$ cat src/rtl/sbox_pipe.sv
// Four-stage composite-field AES SubBytes / InvSubBytes engine, LANES bytes per beat,
// with a single global stall driven by the output handshake.

module sbox_gf4_mul (
    input  logic [3:0] a,
    input  logic [3:0] b,
    output logic [3:0] p
);
    logic c0, c1, c2, c3, c4, c5, c6;

    assign c0 = a[0] & b[0];
    assign c1 = (a[1] & b[0]) ^ (a[0] & b[1]);
    assign c2 = (a[2] & b[0]) ^ (a[1] & b[1]) ^ (a[0] & b[2]);
    assign c3 = (a[3] & b[0]) ^ (a[2] & b[1]) ^ (a[1] & b[2]) ^ (a[0] & b[3]);
    assign c4 = (a[3] & b[1]) ^ (a[2] & b[2]) ^ (a[1] & b[3]);
    assign c5 = (a[3] & b[2]) ^ (a[2] & b[3]);
    assign c6 = a[3] & b[3];

    // reduce modulo x^4 + x + 1
    assign p = {c3 ^ c6, c2 ^ c5 ^ c6, c1 ^ c4 ^ c5, c0 ^ c4};
endmodule

module sbox_pipe #(
    parameter int LANES = 4
) (
    input  logic               clk,
    input  logic               rst_n,
    input  logic               in_valid,
    output logic               in_ready,
    input  logic               in_inv,
    input  logic [8*LANES-1:0] in_data,
    output logic               out_valid,
    input  logic               out_ready,
    output logic [8*LANES-1:0] out_data,
    output logic               busy
);
    // Composite field: GF(2^4) mod x^4+x+1, then y^2 + y + LAMBDA over it.
    localparam logic [3:0] LAMBDA = 4'hC;

    function automatic logic [3:0] gf4_mul(input logic [3:0] a, input logic [3:0] b);
        logic [3:0] p;
        logic [3:0] t;
        p = '0;
        t = a;
        for (int i = 0; i < 4; i++) begin
            if (b[i]) p = p ^ t;
            t = {t[2:0], 1'b0} ^ {2'b00, t[3], t[3]};
        end
        return p;
    endfunction

    // a^14 is the inverse for a != 0 and maps 0 to 0
    function automatic logic [3:0] gf4_inv(input logic [3:0] a);
        logic [3:0] a2, a4, a8;
        a2 = gf4_mul(a, a);
        a4 = gf4_mul(a2, a2);
        a8 = gf4_mul(a4, a4);
        return gf4_mul(gf4_mul(a8, a4), a2);
    endfunction

    function automatic logic [7:0] cf_mul(input logic [7:0] a, input logic [7:0] b);
        logic [3:0] hh;
        hh = gf4_mul(a[7:4], b[7:4]);
        return {hh ^ gf4_mul(a[7:4], b[3:0]) ^ gf4_mul(a[3:0], b[7:4]),
                gf4_mul(hh, LAMBDA) ^ gf4_mul(a[3:0], b[3:0])};
    endfunction

    // GF(2)-linear map; column i of m is m[8i+7:8i]
    function automatic logic [7:0] lin_map(input logic [63:0] m, input logic [7:0] b);
        logic [7:0] r;
        r = '0;
        for (int i = 0; i < 8; i++)
            if (b[i]) r = r ^ m[8*i +: 8];
        return r;
    endfunction

    // Isomorphism columns are the powers of a composite-field root of the AES polynomial.
    function automatic logic [63:0] find_iso();
        logic [63:0] m;
        logic [63:0] cols;
        logic [7:0]  pw;
        logic [7:0]  acc;
        logic [7:0]  c8;
        logic        found;
        m     = '0;
        cols  = '0;
        found = 1'b0;
        for (int c = 2; c < 256; c++) begin
            if (!found) begin
                c8  = c[7:0];
                pw  = 8'h01;
                acc = '0;
                for (int k = 0; k < 9; k++) begin
                    if (k < 8) cols[8*k +: 8] = pw;
                    if (k == 0 || k == 1 || k == 3 || k == 4 || k == 8) acc = acc ^ pw;
                    pw = cf_mul(pw, c8);
                end
                if (acc == 8'h00) begin
                    found = 1'b1;
                    m     = cols;
                end
            end
        end
        return m;
    endfunction

    function automatic logic [63:0] find_iso_inv(input logic [63:0] m);
        logic [63:0] r;
        r = '0;
        for (int j = 0; j < 8; j++)
            for (int b = 0; b < 256; b++)
                if (lin_map(m, b[7:0]) == (8'h01 << j)) r[8*j +: 8] = b[7:0];
        return r;
    endfunction

    function automatic logic [7:0] rotl(input logic [7:0] b, input int n);
        return (b << n) | (b >> (8 - n));
    endfunction

    function automatic logic [7:0] fwd_mix(input logic [7:0] b);
        return b ^ rotl(b, 1) ^ rotl(b, 2) ^ rotl(b, 3) ^ rotl(b, 4);
    endfunction

    function automatic logic [7:0] inv_mix(input logic [7:0] b);
        return rotl(b, 1) ^ rotl(b, 3) ^ rotl(b, 6);
    endfunction

    localparam logic [63:0] ISO_M     = find_iso();
    localparam logic [63:0] ISO_INV_M = find_iso_inv(ISO_M);

    logic adv;
    logic s1_v, s2_v, s3_v;
    logic s1_inv, s2_inv, s3_inv;

    assign adv      = ~out_valid | out_ready;
    assign in_ready = adv;
    assign busy     = s1_v | s2_v | s3_v | out_valid;

    always_ff @(posedge clk or negedge rst_n) begin
        if (!rst_n) begin
            s1_v      <= 1'b0;
            s2_v      <= 1'b0;
            s3_v      <= 1'b0;
            out_valid <= 1'b0;
            s1_inv    <= 1'b0;
            s2_inv    <= 1'b0;
            s3_inv    <= 1'b0;
        end else if (adv) begin
            s1_v      <= in_valid;
            s2_v      <= s1_v;
            s3_v      <= s2_v;
            out_valid <= s3_v;
            s1_inv    <= in_inv;
            s2_inv    <= s1_inv;
            s3_inv    <= s2_inv;
        end
    end

    for (genvar i = 0; i < LANES; i++) begin : g_lane
        logic [7:0] x_in, pre, iso;
        logic [3:0] s1_h, s1_l;
        logic [3:0] hl, dlt;
        logic [3:0] s2_h, s2_lh, s2_d;
        logic [3:0] hp, lp;
        logic [3:0] s3_hp, s3_lp;
        logic [7:0] y, s4_q;

        assign x_in = in_data[8*i +: 8];
        assign pre  = in_inv ? (inv_mix(x_in) ^ 8'h05) : x_in;
        assign iso  = lin_map(ISO_M, pre);

        // norm of (h*y + l); zero input gives delta = 0 and hence a zero inverse
        sbox_gf4_mul u_mul_hl (.a(s1_h), .b(s1_l), .p(hl));
        assign dlt = gf4_mul(gf4_mul(s1_h, s1_h), LAMBDA) ^ hl ^ gf4_mul(s1_l, s1_l);

        sbox_gf4_mul u_mul_h (.a(s2_h),  .b(s2_d), .p(hp));
        sbox_gf4_mul u_mul_l (.a(s2_lh), .b(s2_d), .p(lp));

        assign y = lin_map(ISO_INV_M, {s3_hp, s3_lp});

        always_ff @(posedge clk or negedge rst_n) begin
            if (!rst_n) begin
                s1_h  <= '0;
                s1_l  <= '0;
                s2_h  <= '0;
                s2_lh <= '0;
                s2_d  <= '0;
                s3_hp <= '0;
                s3_lp <= '0;
                s4_q  <= '0;
            end else if (adv) begin
                s1_h  <= iso[7:4];
                s1_l  <= iso[3:0];
                s2_h  <= s1_h;
                s2_lh <= s1_l ^ s1_h;
                s2_d  <= gf4_inv(dlt);
                s3_hp <= hp;
                s3_lp <= lp;
                s4_q  <= s3_inv ? y : (fwd_mix(y) ^ 8'h63);
            end
        end

        assign out_data[8*i +: 8] = s4_q;
    end
endmodule

$ cat config.mk
export PLATFORM = asap7
export DESIGN_NAME = sbox_pipe
export DESIGN_NICKNAME = d
export VERILOG_FILES = /design/src/rtl/sbox_pipe.sv
export SDC_FILE = /design/constraint.sdc
export NUM_CORES = 1
export LEC_CHECK = 0
export BUFFER_PORTS_ARGS = -buffer_cell BUFx4_ASAP7_75t_R
export CORE_MARGIN = 0.75
export CORE_UTILIZATION = 25
export CORNER = TC
export DETAILED_ROUTE_END_ITERATION = 12
export GPL_TIMING_DRIVEN = 0
export SYNTH_ARGS = -nofsm -noshare
export SYNTH_HDL_FRONTEND = slang
export SYNTH_SLANG_ARGS = --single-unit
export TNS_END_PERCENT = 5
$ cat constraint.sdc
# times in ps, capacitances in fF
create_clock -name clk -period 1010 [get_ports clk]
set_input_delay 50.5 -clock clk [delete_from_list [all_inputs] [get_ports clk]]
set_output_delay 50.5 -clock clk [all_outputs]
set_load 1 [all_outputs]
After elaboration in Yosys (flattened, before gate mapping)
Cells that the tools add are included.
{"block": "op_classes", "bitwise_logic": 689, "muxes": 260}
{"cell": "$mux W4", "count": 188}
{"cell": "$xor A4 B4 Y4", "count": 100}
{"cell": "$xor A4 B2 Y4", "count": 96}
{"cell": "$mux W8", "count": 28}
{"cell": "$and A1 B1 Y1", "count": 192}
{"cell": "$xor A8 B8 Y8", "count": 24}
{"cell": "$xor A1 B1 Y1", "count": 180}
{"cell": "$mux W7", "count": 16}
{"cell": "$mux W6", "count": 16}
{"cell": "$not A4 Y4", "count": 20}
{"cell": "$or A8 B1 Y8", "count": 8}
{"cell": "$or A8 B3 Y8", "count": 8}
{"cell": "$not A2 Y2", "count": 20}
{"cell": "$or A8 B2 Y8", "count": 4}
{"cell": "$or A8 B4 Y8", "count": 4}
{"cell": "$or A8 B6 Y8", "count": 4}
{"cell": "$not A3 Y3", "count": 8}
{"cell": "$not A6 Y6", "count": 4}
{"cell": "$not A4 Y5", "count": 4}
{"cell": "$not A5 Y5", "count": 4}
{"cell": "$not A4 Y4 const A", "count": 4}
{"cell": "$mux W1", "count": 8}
{"cell": "$mux W2", "count": 4}
{"cell": "$or A1 B1 Y1", "count": 4}
{"cell": "$not A1 Y1", "count": 1}
{"block": "word_totals", "register_bits": 151, "inputBits": 37}

Longest topological paths before layout
Gate-level depths: netlist of the first run.
{"block": "depth", "depth_word": 67, "ltp_mapped": 10, "ltp_nobuf": 8}

Modules after synthesis
Synthesis of the first run repeated with hierarchy kept, for this count alone.
{"block": "hier_totals", "cells_unflattened": 1435, "hier_area_um2": 202.954}
{"module": "sbox_pipe", "area_per_inst_um2": 153.965, "cells_each": 1063, "n_inst": 1, "seq_area_each_um2": 57.241}
{"module": "sbox_gf4_mul", "area_per_inst_um2": 4.082, "cells_each": 31, "n_inst": 12, "seq_area_each_um2": 0.000}

Worst setup path before layout of the first run
OpenSTA, ideal clock, no wires.
{"block": "synth_path", "kind": "register to register", "start": "register g_lane[0].s1_h[2]", "end": "register g_lane[0].s2_d[2]", "path_stages_with_launch": 9, "required_time_ps": 982.1, "n_path_buf": 0, "setup_slack_ps": 662.2, "arrival_time_ps": 319.9, "setup_ps": 27.9, "cell_sequence": "DFFASRHQNx1 > INVx1 > AND2x2 > XNOR2x1 > XNOR2x1 > XNOR2x2 > OA211x2 > OR4x1 > OAI21x1"}
{"block": "synth_between", "elab_chain_len": 67, "word_cells_on_any_way": 103, "classes_between": "mux: 43; bitwise: 60"}
{"item": "start: declaration", "line_no": "161", "source": "logic [3:0] s1_h, s1_l;"}
{"item": "start signal: assignment", "line_no": "192", "source": "s1_h <= iso[7:4];"}
{"item": "$xor A4 B2 Y4 / $mux W4 (equally long branches)", "line_no": "47, 46"}
{"item": "$xor A4 B4 Y4", "line_no": "46", "source": "if (b[i]) p = p ^ t;"}
{"item": "$mux W4", "line_no": "46"}
{"item": "$xor A4 B4 Y4", "line_no": "46"}
{"item": "$mux W4", "line_no": "46"}
{"item": "$xor A4 B4 Y4", "line_no": "46"}
{"item": "$mux W4", "line_no": "46"}
{"item": "$xor A4 B2 Y4 (3 in series)", "line_no": "47", "source": "t = {t[2:0], 1'b0} ^ {2'b00, t[3], t[3]};"}
{"item": "[... 49 more ...]"}
{"item": "$xor A4 B4 Y4", "line_no": "46"}
{"item": "$mux W4", "line_no": "46"}
{"item": "$mux W4", "line_no": "191", "source": "end else if (adv) begin"}
{"item": "$xor A4 B4 Y4", "line_no": "46"}
{"item": "$mux W4", "line_no": "46"}
{"item": "$mux W4", "line_no": "191"}
{"item": "$xor A4 B4 Y4", "line_no": "46"}
{"item": "$mux W4 (*)", "line_no": "46"}
{"item": "end signal: assignment", "line_no": "196", "source": "s2_d <= gf4_inv(dlt);"}
{"item": "end: declaration", "line_no": "163", "source": "logic [3:0] s2_h, s2_lh, s2_d;"}
Every way passes the cells marked *; elsewhere a longest branch is shown, timed or not. The select of a mux whose other input is x is not followed.
A chain may end at the register's enable or synchronous reset.

Worst setup path after layout of the first run
{"block": "layout_path", "start": "register out_valid", "end": "output port in_ready"}
{"block": "layout_between", "elab_chain_len": 2}
{"item": "start: declaration", "line_no": "32", "source": "output logic out_valid,"}
{"item": "start signal: assignment", "line_no": "152", "source": "out_valid <= s3_v;"}
{"item": "$not A1 Y1", "line_no": "135", "source": "assign adv = ~out_valid | out_ready;"}
{"item": "$or A1 B1 Y1", "line_no": "135"}
{"item": "end: declaration", "line_no": "29", "source": "output logic in_ready,"}
No other way between the ends.

==> key figures, run 1 <==
Outcome
  • Status: completed

STA
  • RSZ-0062 raised after global routing: false
  • Fin crit period: 449 ps
  • Worst-Margin Slew: 137 ps
  • Final period util: 44.5%
  • Fin Clk Skew: ~7.7 ps
  • Fmax: 2230 MHz
  • Final Hold Viols: 0
  • Sum Neg Setup Slack: 0 ps
  • Max-slew violations: 0
  • Worst rel slew slack: about 57%
  • Number of setup violations in the final report: 0

Route
  • WL final: 4080 µm
  • WL M3: 1950 µm
  • WL M2: 1780 µm
  • Routed via count: 12,300
  • Routed wl M4: 284 µm
  • Via density per instance: 6.32
  • DR pass1 iterations: 4
  • First DRT Iteration DRCs: 236
  • Post-route ant nets: 0
  • DRC Markers: 0
  • WL/cell: 2.11 µm

Clocking
  • CTS root buf: BUFx8
  • H-tree lvl count: 4
  • Clock Sinks: 151
  • Clock buffer count from CTS: 17
  • Clock Latency Late Sink: 83 ps
  • CTS tree: done
  • CTS max path bufs: 2
  • Post-CTS Setup Bufs: 0
  • CTS clk-pin slew, worst paths: 15 ps

Finish
  • Most common cell after layout, fill and taps aside: XNOR2x2
  • ANT cells: 0
  • Syn-to-layout area delta: 15.1%
  • Most frequent cells in the layout: 305 x XNOR2x2, 165 x NOR2x1, 151 x DFFASRHQNx1, 151 x TIEHIx1, 137 x AO21x1
  • Final Net Count: 1,701
  • Filler Cells Inserted: 3,521
  • Share of cells above drive strength 1: 50.0%

Synthesis
  • Compound-gate portion of the synthesized area: a little over an eighth
  • Simple-gate share of the synthesized area: roughly a fifth
  • Adder-cell share of the synthesized area: less than 1%
  • Post-synthesis xor/xnor area fraction: 33.0%
  • Count of cell types in the netlist: 38
  • Syn Inst Count: 1,419
  • Synthesized cell area: 198 µm²
  • Synth warn: 1
  • Largest family of logic cells by synthesized area: XOR/XNOR gates
  • Seq cells post-synth: about 150
  • Mean Syn Cell Area: 0.140 µm²
  • Sequential-to-total area share from yosys stat: 28.8%

Die
  • Starting Density: 25.1%
  • Die span in x: 29.7 µm
  • FP Rows: 104
  • DIE AREA: 881 µm²
  • Die H: 29.7 µm
  • I/O pin cnt: 72
  • Core area: just under 800 µm²

Worst setup path
  • Worst path max stage delay: roughly 76 ps
  • Worst R2R Setup Slack: 638 ps
  • CP Max Fanout: 10
  • CP required: 960 ps
  • Crit path top cell by count: BUFx2
  • Crit. End Element: output port
  • Slowest-stage cell, CP: DFFASRHQNx1
  • CP Launch Type: flop
  • Worst Reg2Reg Path Length in Cells: 8
  • Reg2reg end: g_lane[0].s2_d[2]
  • Crit path arrival time: 399 ps
  • CP Cell Sequence: NOR2x1 > INVx1 > BUFx2 > BUFx2 > BUFx4
  • Worst R2R Start: g_lane[0].s1_h[2]
  • CP Class: reg -> out

GRT
  • GRT Residual Overflow: 0
  • Vias in the first global route: 11,400
  • Total track usage: 5.78%
  • Largest net degree at the start of global routing: 55
  • First-pass GRT wire length: 6400 µm

Job
  • Max_cap viols: 0

Placement
  • Dpl hpwl: 3180 µm
  • Port Buffer Count: 71
  • GP Congestion: 0.553

Min path
  • Hold crit path type: in -> async
==> worst max path at each step <==
stage / cells after the start / slack, ps / endpoint / from
final: 5 / 561 / in_ready / out_valid
after global routing: 5 / 544 / in_ready / out_valid
after CTS: 5 / 557 / in_ready / out_valid
after detailed placement: 8 / 638 / g_lane[0].s2_d[2] / g_lane[0].s1_h[2]
after global placement: 8 / 642 / g_lane[0].s2_d[2] / g_lane[0].s1_h[2]
after floorplan: 8 / 662 / g_lane[0].s2_d[2] / g_lane[0].s1_h[2]
==> per-stage QoR <==
step / setup slack (ps) / utilization (%) / std cells / hold WS [ps] / cell area [µm²]
floorplan: 662 / - / 1569 / 29.3 / 205
global placement: 642 / 27.8 / 1901 / 59.0 / 220
detailed placement: 638 / 27.9 / 1903 / 59.7 / 221
CTS: 557 / 28.9 / 1938 / 2.93 / 228
global route: 544 / 28.9 / 1938 / 4.29 / 228
finish: 561 / 28.9 / 1938 / 5.86 / 228
==> critical path: cells and delay by family (launching register included) <==
family        cells  cell delay (ps)
buf+inv           4              185
flops             1               76
simple gates      1               47
==> area by class of cell <==
class                           instances  area [µm²]  share of cell area, %
Multi-Input combinational cell       1100         130                   57.1
Sequential cell                       151        57.2                   25.1
Timing Repair Buffer                   76        8.34                   3.65
Buffer                                 95        7.70                   3.37
Tap cell                              261        7.61                   3.33
Tie cell                              151        6.60                   2.89
Clock buffer                           17        5.31                   2.32
Inverter                               72        3.21                   1.40
Clock inverter                         15        2.07                  0.907
==> cells in the mapped netlist <==
cell type / number / area (µm²)
BUFx6f: 6 / 0.875
XOR2x2: 75 / 12.0
AND4x1: 3 / 0.306
XNOR2x1: 26 / 4.55
OR2x2: 47 / 4.11
OA222x2: 1 / 0.175
BUFx12f: 1 / 0.262
TIEHIx1: 1 / 0.0437
AOI21x1: 19 / 2.22
AOI22x1: 3 / 0.437
NOR2x1: 165 / 14.4
AND2x4: 1 / 0.146
INVx3: 1 / 0.0729
XNOR2x2: 305 / 48.9
INVx2: 2 / 0.117
AO31x2: 4 / 0.933
NAND2x1: 68 / 5.95
BUFx4f: 1 / 0.117
OA21x2: 56 / 5.72
AND3x1: 8 / 0.700
AO32x1: 3 / 0.350
AOI221x1: 1 / 0.204
OR3x1: 13 / 1.14
BUFx2: 80 / 5.83
INVx1: 69 / 3.02
MAJx2: 1 / 0.131
OAI21x1: 11 / 1.28
OAI22x1: 1 / 0.146
BUFx3: 7 / 0.612
AO221x1: 1 / 0.146
OA211x2: 20 / 2.33
OR4x1: 3 / 0.306
AO21x1: 137 / 12.0
AND2x2: 122 / 10.7
NAND3x1: 2 / 0.321
DFFASRHQNx1: 151 / 57.2
AOI211x1: 3 / 0.525
NAND2x2: 1 / 0.146
==> registers in the layout, summed over array words and instances, names as in the netlist <==
| signal | flops |
|---|---|
| g_lane.s4_q | 32 |
| g_lane.s3_hp | 16 |
| s2_v | 1 |
| g_lane.s2_lh | 16 |
| g_lane.s2_d | 16 |
| s3_v | 1 |
| g_lane.s2_h | 16 |
| g_lane.s1_h | 16 |
| s1_inv | 1 |
| g_lane.s1_l | 16 |
| s3_inv | 1 |
| g_lane.s3_lp | 16 |
| out_valid | 1 |
| s1_v | 1 |
| s2_inv | 1 |
==> kinds of logic (layout without fill, tap and decap cells) <==
logic type / Yosys count / after routing
compound gates: 260 / 260
xor+xnor: 406 / 406
fa+ha+maj: 1 / 1
buf+inv: 167 / 275
flops: 151 / 151
other cells: 1 / 151
simple gates: 433 / 433
==> what timing repair did <==
action                                  in CTS  in global routing
hold endpoints to repair                    47                  0
gates resized for setup                      0                  0
hold buffers                                 3                  0
endpoints found under the setup margin       0                  0
==> metal layers <==
| metal | share of wire (%) | track usage [%] | up-vias |
|---|---|---|---|
| M2 | 44 | 14.2 | 7007 |
| M3 | 48 | 11.1 | 448 |
| M5 | 1.6 | 1.24 | 0 |
| M1 | - | - | 4739 |
| M7 | 0 | 0 | - |
| M6 | 0 | 0 | 0 |
| M4 | 7.0 | 1.59 | 59 |
Power of run 1 is not shown: default switching activity piles up to over one toggle a cycle in this logic, so the estimate is an artifact.
==> inputs of run 2 (changes only) <==
==> constraint.sdc (replaced) <==
# times in ps, capacitances in fF
create_clock -name clk -period 430 [get_ports clk]
set_input_delay 21.5 -clock clk [delete_from_list [all_inputs] [get_ports clk]]
set_output_delay 21.5 -clock clk [all_outputs]
set_load 1 [all_outputs]
==> run 2 against run 1 <==
- cell count up 0.21%
- highest routed layer unchanged
- first-iteration DRC count is 1.3% higher
- wire length increased by 0.34%
- non-clock buffer count rose by 4
- utilization is essentially flat
- clock-buffer cell count unchanged
- via count grew 0.33%
- clock skew down 1.0 ps
- flip-flop and latch count is the same
- worst hold slack got worse by 1.1 ps
- register-to-register slack worse by 580 ps
==> key figures, run 2 (synthesis results as in run 1) <==
Min path
  • Hold crit path type: in -> reg
  • WHS Path Cells: 5

Clocking
  • CTS clk-pin slew, worst paths: 15 ps (about the same)
  • H-tree lvl count: 4 (unchanged)
  • CTS tree: done
  • CTS root buf: BUFx8
  • Number of gates resized after CTS: 0 (unchanged)
  • Clock Sinks: 151 (unchanged)
  • Clock Latency Late Sink: 82 ps (about the same)
  • Clock buffer count from CTS: 17 (unchanged)
  • Post-CTS Setup Bufs: 0 (unchanged)
  • CTS max path bufs: 2 (unchanged)

Finish
  • Most frequent cells in the layout: 305 x XNOR2x2, 165 x NOR2x1, 151 x DFFASRHQNx1, 151 x TIEHIx1, 137 x AO21x1
  • Area of all placed cells without fillers: 229 µm² (+0.13%)
  • Share of cells above drive strength 1: 50.1% (+0.12 points)
  • Most common cell after layout, fill and taps aside: XNOR2x2
  • ANT cells: 0 (unchanged)
  • Max reg flops: 32 (unchanged)
  • Syn-to-layout area delta: 15.2%
  • Top reg by flops: g_lane.s4_q
  • Final Net Count: 1,705 (+0.24%)

STA
  • Hold_ws: 4.74 ps (-1.12 ps)
  • Max-slew violations: 0 (unchanged)
  • Fin crit period: approximately 400 ps
  • Final Hold Viols: 0 (unchanged)
  • Number of setup violations in the final report: 0 (unchanged)
  • Worst-Margin Slew: 203 ps (+66.2 ps)
  • Final period util: a little over 90%
  • Fin Clk Skew: 6.70 ps (-1.02 ps)
  • Sum Neg Setup Slack: 0 ps (unchanged)
  • Worst rel slew slack: 36.6% (-21 points)
  • RSZ-0062 raised after global routing: false
  • Worst setup margin: 31.3 ps (-529 ps)
  • Fmax: 2510 MHz

Placement
  • Dpl ws: 57.8 ps (-580 ps)
  • Port Buffer Count: 71 (unchanged)
  • Dpl hpwl: 3180 µm (unchanged)
  • GP Congestion: 0.553 (unchanged)
  • Post-DP Area: 221 µm² (unchanged)

Die
  • Core area: 790 µm² (unchanged)
  • DIE AREA: 881 µm² (unchanged)
  • I/O pin cnt: 72 (unchanged)
  • Die span in x: 29.7 µm (unchanged)
  • FP Rows: 104 (unchanged)
  • Starting Density: 25.1% (unchanged)
  • Die H: 29.7 µm (unchanged)

Route
  • First DRT Iteration DRCs: 239 (+1.3%)
  • Max layer used: M5
  • Via density per instance: 6.33 (+0.12%)
  • Routed wl M4: 296 µm (+4.2%)
  • DR pass1 iterations: 4 (unchanged)
  • Routed via count: 12,300 (+0.33%)
  • WL M2: 1780 µm (-0.34%)
  • Post-route ant nets: 0 (unchanged)
  • WL/cell: 2.11 µm (+0.14%)
  • WL final: 4100 µm (+0.34%)
  • DRC Markers: 0 (unchanged)
  • WL M3: 1960 µm (+0.41%)

Worst setup path
  • Worst Reg2Reg Path Length in Cells: 5 (-3)
  • Reg2reg end: g_lane[2].s2_d[0]
  • CP endpoint: in_ready
  • CP Class: reg -> out
  • Crit. End Element: output port
  • Worst R2R Start: out_valid
  • Worst R2R Setup Slack: 55 ps (-583 ps)
  • CP Max Fanout: 19 (+9)
  • CP startpoint: out_valid
  • CP required: 409 ps (-551 ps)
  • CP Launch Type: flop
  • Crit path arrival time: 377 ps (-22 ps)

GRT
  • Total track usage: 5.80% (+0.020 points)
  • First-pass GRT wire length: 6420 µm (+0.30%)
  • Vias in the first global route: 11,400 (+0.11%)
  • Largest net degree at the start of global routing: 55 (unchanged)
  • GRT Residual Overflow: 0 (unchanged)

Job
  • Max_cap viols: 0 (unchanged)

Outcome
  • Status: completed
[run 2: metal layers]
layer,up-vias,GRT usage [%]
M7,-,0
M6,0,0
M5,0,1.25
M4,54,1.59
M3,472,11.1
M2,7020,14.3
M1,4747,-
[run 2: timing repair]
action                                 4_1_cts  5_1_grt
setup endpoints to repair                    0        1
hold buffers                                 8        0
endpoints found under the hold margin       47        0
[run 2: area by class of cell]
| type | instances | area (µm²) |
|---|---|---|
| Clock inverter | 15 | 2.07 |
| Clock buffer | 17 | 5.31 |
| Multi-Input combinational cell | 1100 | 130 |
| Fill cell | 3520 | 561 |
| Tie cell | 151 | 6.60 |
| Timing Repair Buffer | 81 | 8.70 |
| Sequential cell | 151 | 57.2 |
| Tap cell | 261 | 7.61 |
| Buffer | 94 | 7.63 |
| Inverter | 72 | 3.21 |
[run 2: worst max-delay path, cell delays in order (launching register included)]
cell and delay, ps:
DFFASRHQNx1 76, NOR2x1 47, INVx1 34, BUFx2 77, BUFx4 53
[run 2: worst min path at each step]
| stage | startpoint | to | slack [ps] |
|---|---|---|---|
| 2_1_floorplan | rst_n | g_lane[0].s1_h[0] | 0.3 |
| 3_3_place_gp | in_valid | s1_v | 56 |
| 3_5_place_dp | rst_n | g_lane[0].s4_q[0] | 50 |
| 4_1_cts | in_valid | s1_v | 2 |
| 5_1_grt | in_valid | s1_v | 4 |
| 6_report | out_ready | g_lane[2].s4_q[0] | 5 |
[run 2: through the flow]
| stage | utilization (%) | std cells |
|---|---|---|
| after floorplan | - | 1569 |
| final | 28.9 | 1942 |
| after global routing | 28.9 | 1942 |
| after CTS | 29.0 | 1943 |
| after global placement | 27.8 | 1901 |
| after detailed placement | 27.9 | 1903 |
Power of run 2 is left out for the same reason.
==> inputs of run 3 (changes only) <==
--- a/config.mk
+++ b/config.mk
@@ -7,10 +7,11 @@
 export LEC_CHECK = 0
 export BUFFER_PORTS_ARGS = -buffer_cell BUFx4_ASAP7_75t_R
 export CORE_MARGIN = 0.75
-export CORE_UTILIZATION = 25
+export CORE_UTILIZATION = 63
 export CORNER = TC
 export DETAILED_ROUTE_END_ITERATION = 12
 export GPL_TIMING_DRIVEN = 0
+export PLACE_DENSITY = 0.83
 export SYNTH_ARGS = -nofsm -noshare
 export SYNTH_HDL_FRONTEND = slang
 export SYNTH_SLANG_ARGS = --single-unit
==> run 3 against run 2 <==
- global-route usage is 6.9 points higher
- worst setup slack worse by 12 ps
- clock-buffer cell count is 6 higher
- first-iteration DRC count is 27% lower
- design area is 2.5% lower
- sequential share of layout area is 0.63 points higher
- die area is 58% lower
- non-clock buffer count is 4 higher
- flip-flop and latch count stayed put
- utilization is 43 points higher
- fmax is 2.8% lower
- critical path type unchanged
==> key figures, run 3 (synthesis results as in run 1) <==
Outcome
  • Status: completed

GRT
  • Total track usage: 12.6% (+6.9 points)
  • Vias in the first global route: 11,700 (+2.1%)
  • GRT Residual Overflow: 0 (unchanged)
  • Largest net degree at the start of global routing: 58 (+5.5%)
  • First-pass GRT wire length: 5890 µm (-8.2%)

Finish
  • Filler Cells Inserted: 1,597 (-55%)
  • Area of all placed cells without fillers: 223 µm² (-2.5%)
  • Syn-to-layout area delta: 12.4%
  • Storage element area: 57.2 µm² (unchanged)
  • Final Core Density: 71.7% (+43 points)
  • ANT cells: 0 (unchanged)
  • Share of cells above drive strength 1: 50.2% (+0.089 points)
  • Most common cell after layout, fill and taps aside: XNOR2x2
  • Max reg flops: 32 (unchanged)
  • Final Net Count: 1,709 (+0.23%)
  • Top reg by flops: g_lane.s4_q
  • Multi-input logic area: 130 µm² (unchanged)
  • Most frequent cells in the layout: 305 x XNOR2x2, 165 x NOR2x1, 151 x DFFASRHQNx1, 151 x TIEHIx1, 137 x AO21x1

Die
  • Core area: 311 µm² (-61%)
  • FP Rows: 65 (-38%)
  • Starting Density: 63.9% (+39 points)
  • I/O pin cnt: 72 (unchanged)
  • DIE AREA: 371 µm² (-58%)
  • Die span in x: 19.3 µm (-35%)
  • Die H: 19.3 µm (-35%)

Clocking
  • CTS clk-pin slew, worst paths: 16 ps (about the same)
  • Clock Sinks: 151 (unchanged)
  • H-tree lvl count: 4 (unchanged)
  • Clock buffer count from CTS: 17 (unchanged)
  • Clock Latency Late Sink: 87 ps (+6 ps)
  • CTS max path bufs: 2 (unchanged)
  • CTS root buf: BUFx4
  • Post-CTS Setup Bufs: 0 (unchanged)
  • CTS tree: done

STA
  • Fin Clk Skew: 5.36 ps (-1.34 ps)
  • Worst-Margin Slew: 223 ps (+20.5 ps)
  • Number of setup violations in the final report: 0 (unchanged)
  • Max-slew violations: 0 (unchanged)
  • Fmax: 2440 MHz (-2.8%)
  • RSZ-0062 raised after global routing: false
  • Final Hold Viols: 0 (unchanged)
  • Fin crit period: 410 ps (+11.6 ps)
  • Final period util: 95.4% (+2.7 points)
  • Sum Neg Setup Slack: 0 ps (unchanged)
  • Worst rel slew slack: 30.2% (-6.4 points)
  • Hold_ws: 9.67 ps (+4.93 ps)

Job
  • Max_cap viols: 0 (unchanged)

Route
  • DRC Markers: 0 (unchanged)
  • Via density per instance: 6.83 (+7.9%)
  • First DRT Iteration DRCs: 174 (-27%)
  • Routed via count: 12,400 (+0.81%)
  • WL/cell: 2.05 µm (-2.7%)
  • DR pass1 iterations: 4 (unchanged)
  • Post-route ant nets: 0 (unchanged)
  • WL final: 3730 µm (-9.1%)

Min path
  • Hold crit path type: in -> async

Worst setup path
  • CP Class: reg -> out
  • Crit. End Element: output port
  • CP required: 409 ps (about the same)
  • Worst path max stage delay: 73 ps (-4 ps)
  • Slowest-stage cell, CP: DFFASRHQNx1
  • CP Launch Type: flop
  • Crit path top cell by count: BUFx2
  • CP Cell Sequence: NOR2x1 > INVx1 > BUFx2 > BUFx2 > BUFx4
  • CP Max Fanout: 10 (-9)
  • CP delay by family, top: buffers and inverters
  • Crit path buffers/inverters: 4 (+1)
  • Crit path arrival time: 389 ps (+12 ps)

Placement
  • Post-DP Area: 217 µm² (-1.7%)
  • GP Congestion: 0.561 (+1.5%)
  • Dpl hpwl: 2800 µm (-12%)
  • Port Buffer Count: 71 (unchanged)
run 3: changes by cell type in the layout (fill, tap and decap cells not counted), sizes merged:
cell     before  now
CKINVDC       2    0
INV          85   80
BUF         192  202
run 3: metal layers:
layer | global-route usage (%) | vias to the layer above | wire length [µm]
M7 | 0 | - | 0
M6 | 0 | 0 | 0
M5 | 2.00 | 0 | 42
M4 | 2.42 | 47 | 359
M3 | 28.2 | 646 | 2010
M2 | 28.5 | 6948 | 1310
M1 | - | 4751 | -
run 3: final timing paths:
path                       slack, ps  depth (start not counted)         startpoint                  to
max                               20                          5          out_valid            in_ready
max in group asynchronous        320                          5              rst_n   g_lane[1].s2_d[3]
min in group clk                  12                          3             in_inv              s1_inv
min                               10                          5              rst_n  g_lane[2].s2_lh[1]
min reg2reg                       59                          1  g_lane[1].s4_q[1]   g_lane[1].s4_q[1]
max reg2reg                       58                          8  g_lane[0].s1_h[2]   g_lane[0].s2_d[2]
run 3: metrics by stage:
step	cells	setup slack (ps)
2_1_floorplan	1569	82.2
3_3_place_gp	1770	63.6
3_5_place_dp	1772	60.5
4_1_cts	1814	18.1
5_1_grt	1814	1.06
6_report	1814	19.8
run 3: area by class of cell:
cell class / instances / share of cell area [%]
Clock buffer: 23 / 2.05
Sequential cell: 151 / 25.7
Tie cell: 151 / 2.96
Tap cell: 130 / 1.70
Multi-Input combinational cell: 1100 / 58.4
Buffer: 95 / 3.45
Timing Repair Buffer: 84 / 4.00
Inverter: 72 / 1.44
Clock inverter: 8 / 0.314
run 3: timing repair:
action / in CTS / in global routing
hold buffers: 11 / 0
hold endpoints to repair: 51 / 0
resized for setup: 0 / 0
run 3: tightest hold or removal path: stages:
cell,delay [ps]
BUFx2,13
BUFx2,16
BUFx2,16
BUFx4,27
BUFx24,28
Power of run 3 is left out for the same reason.
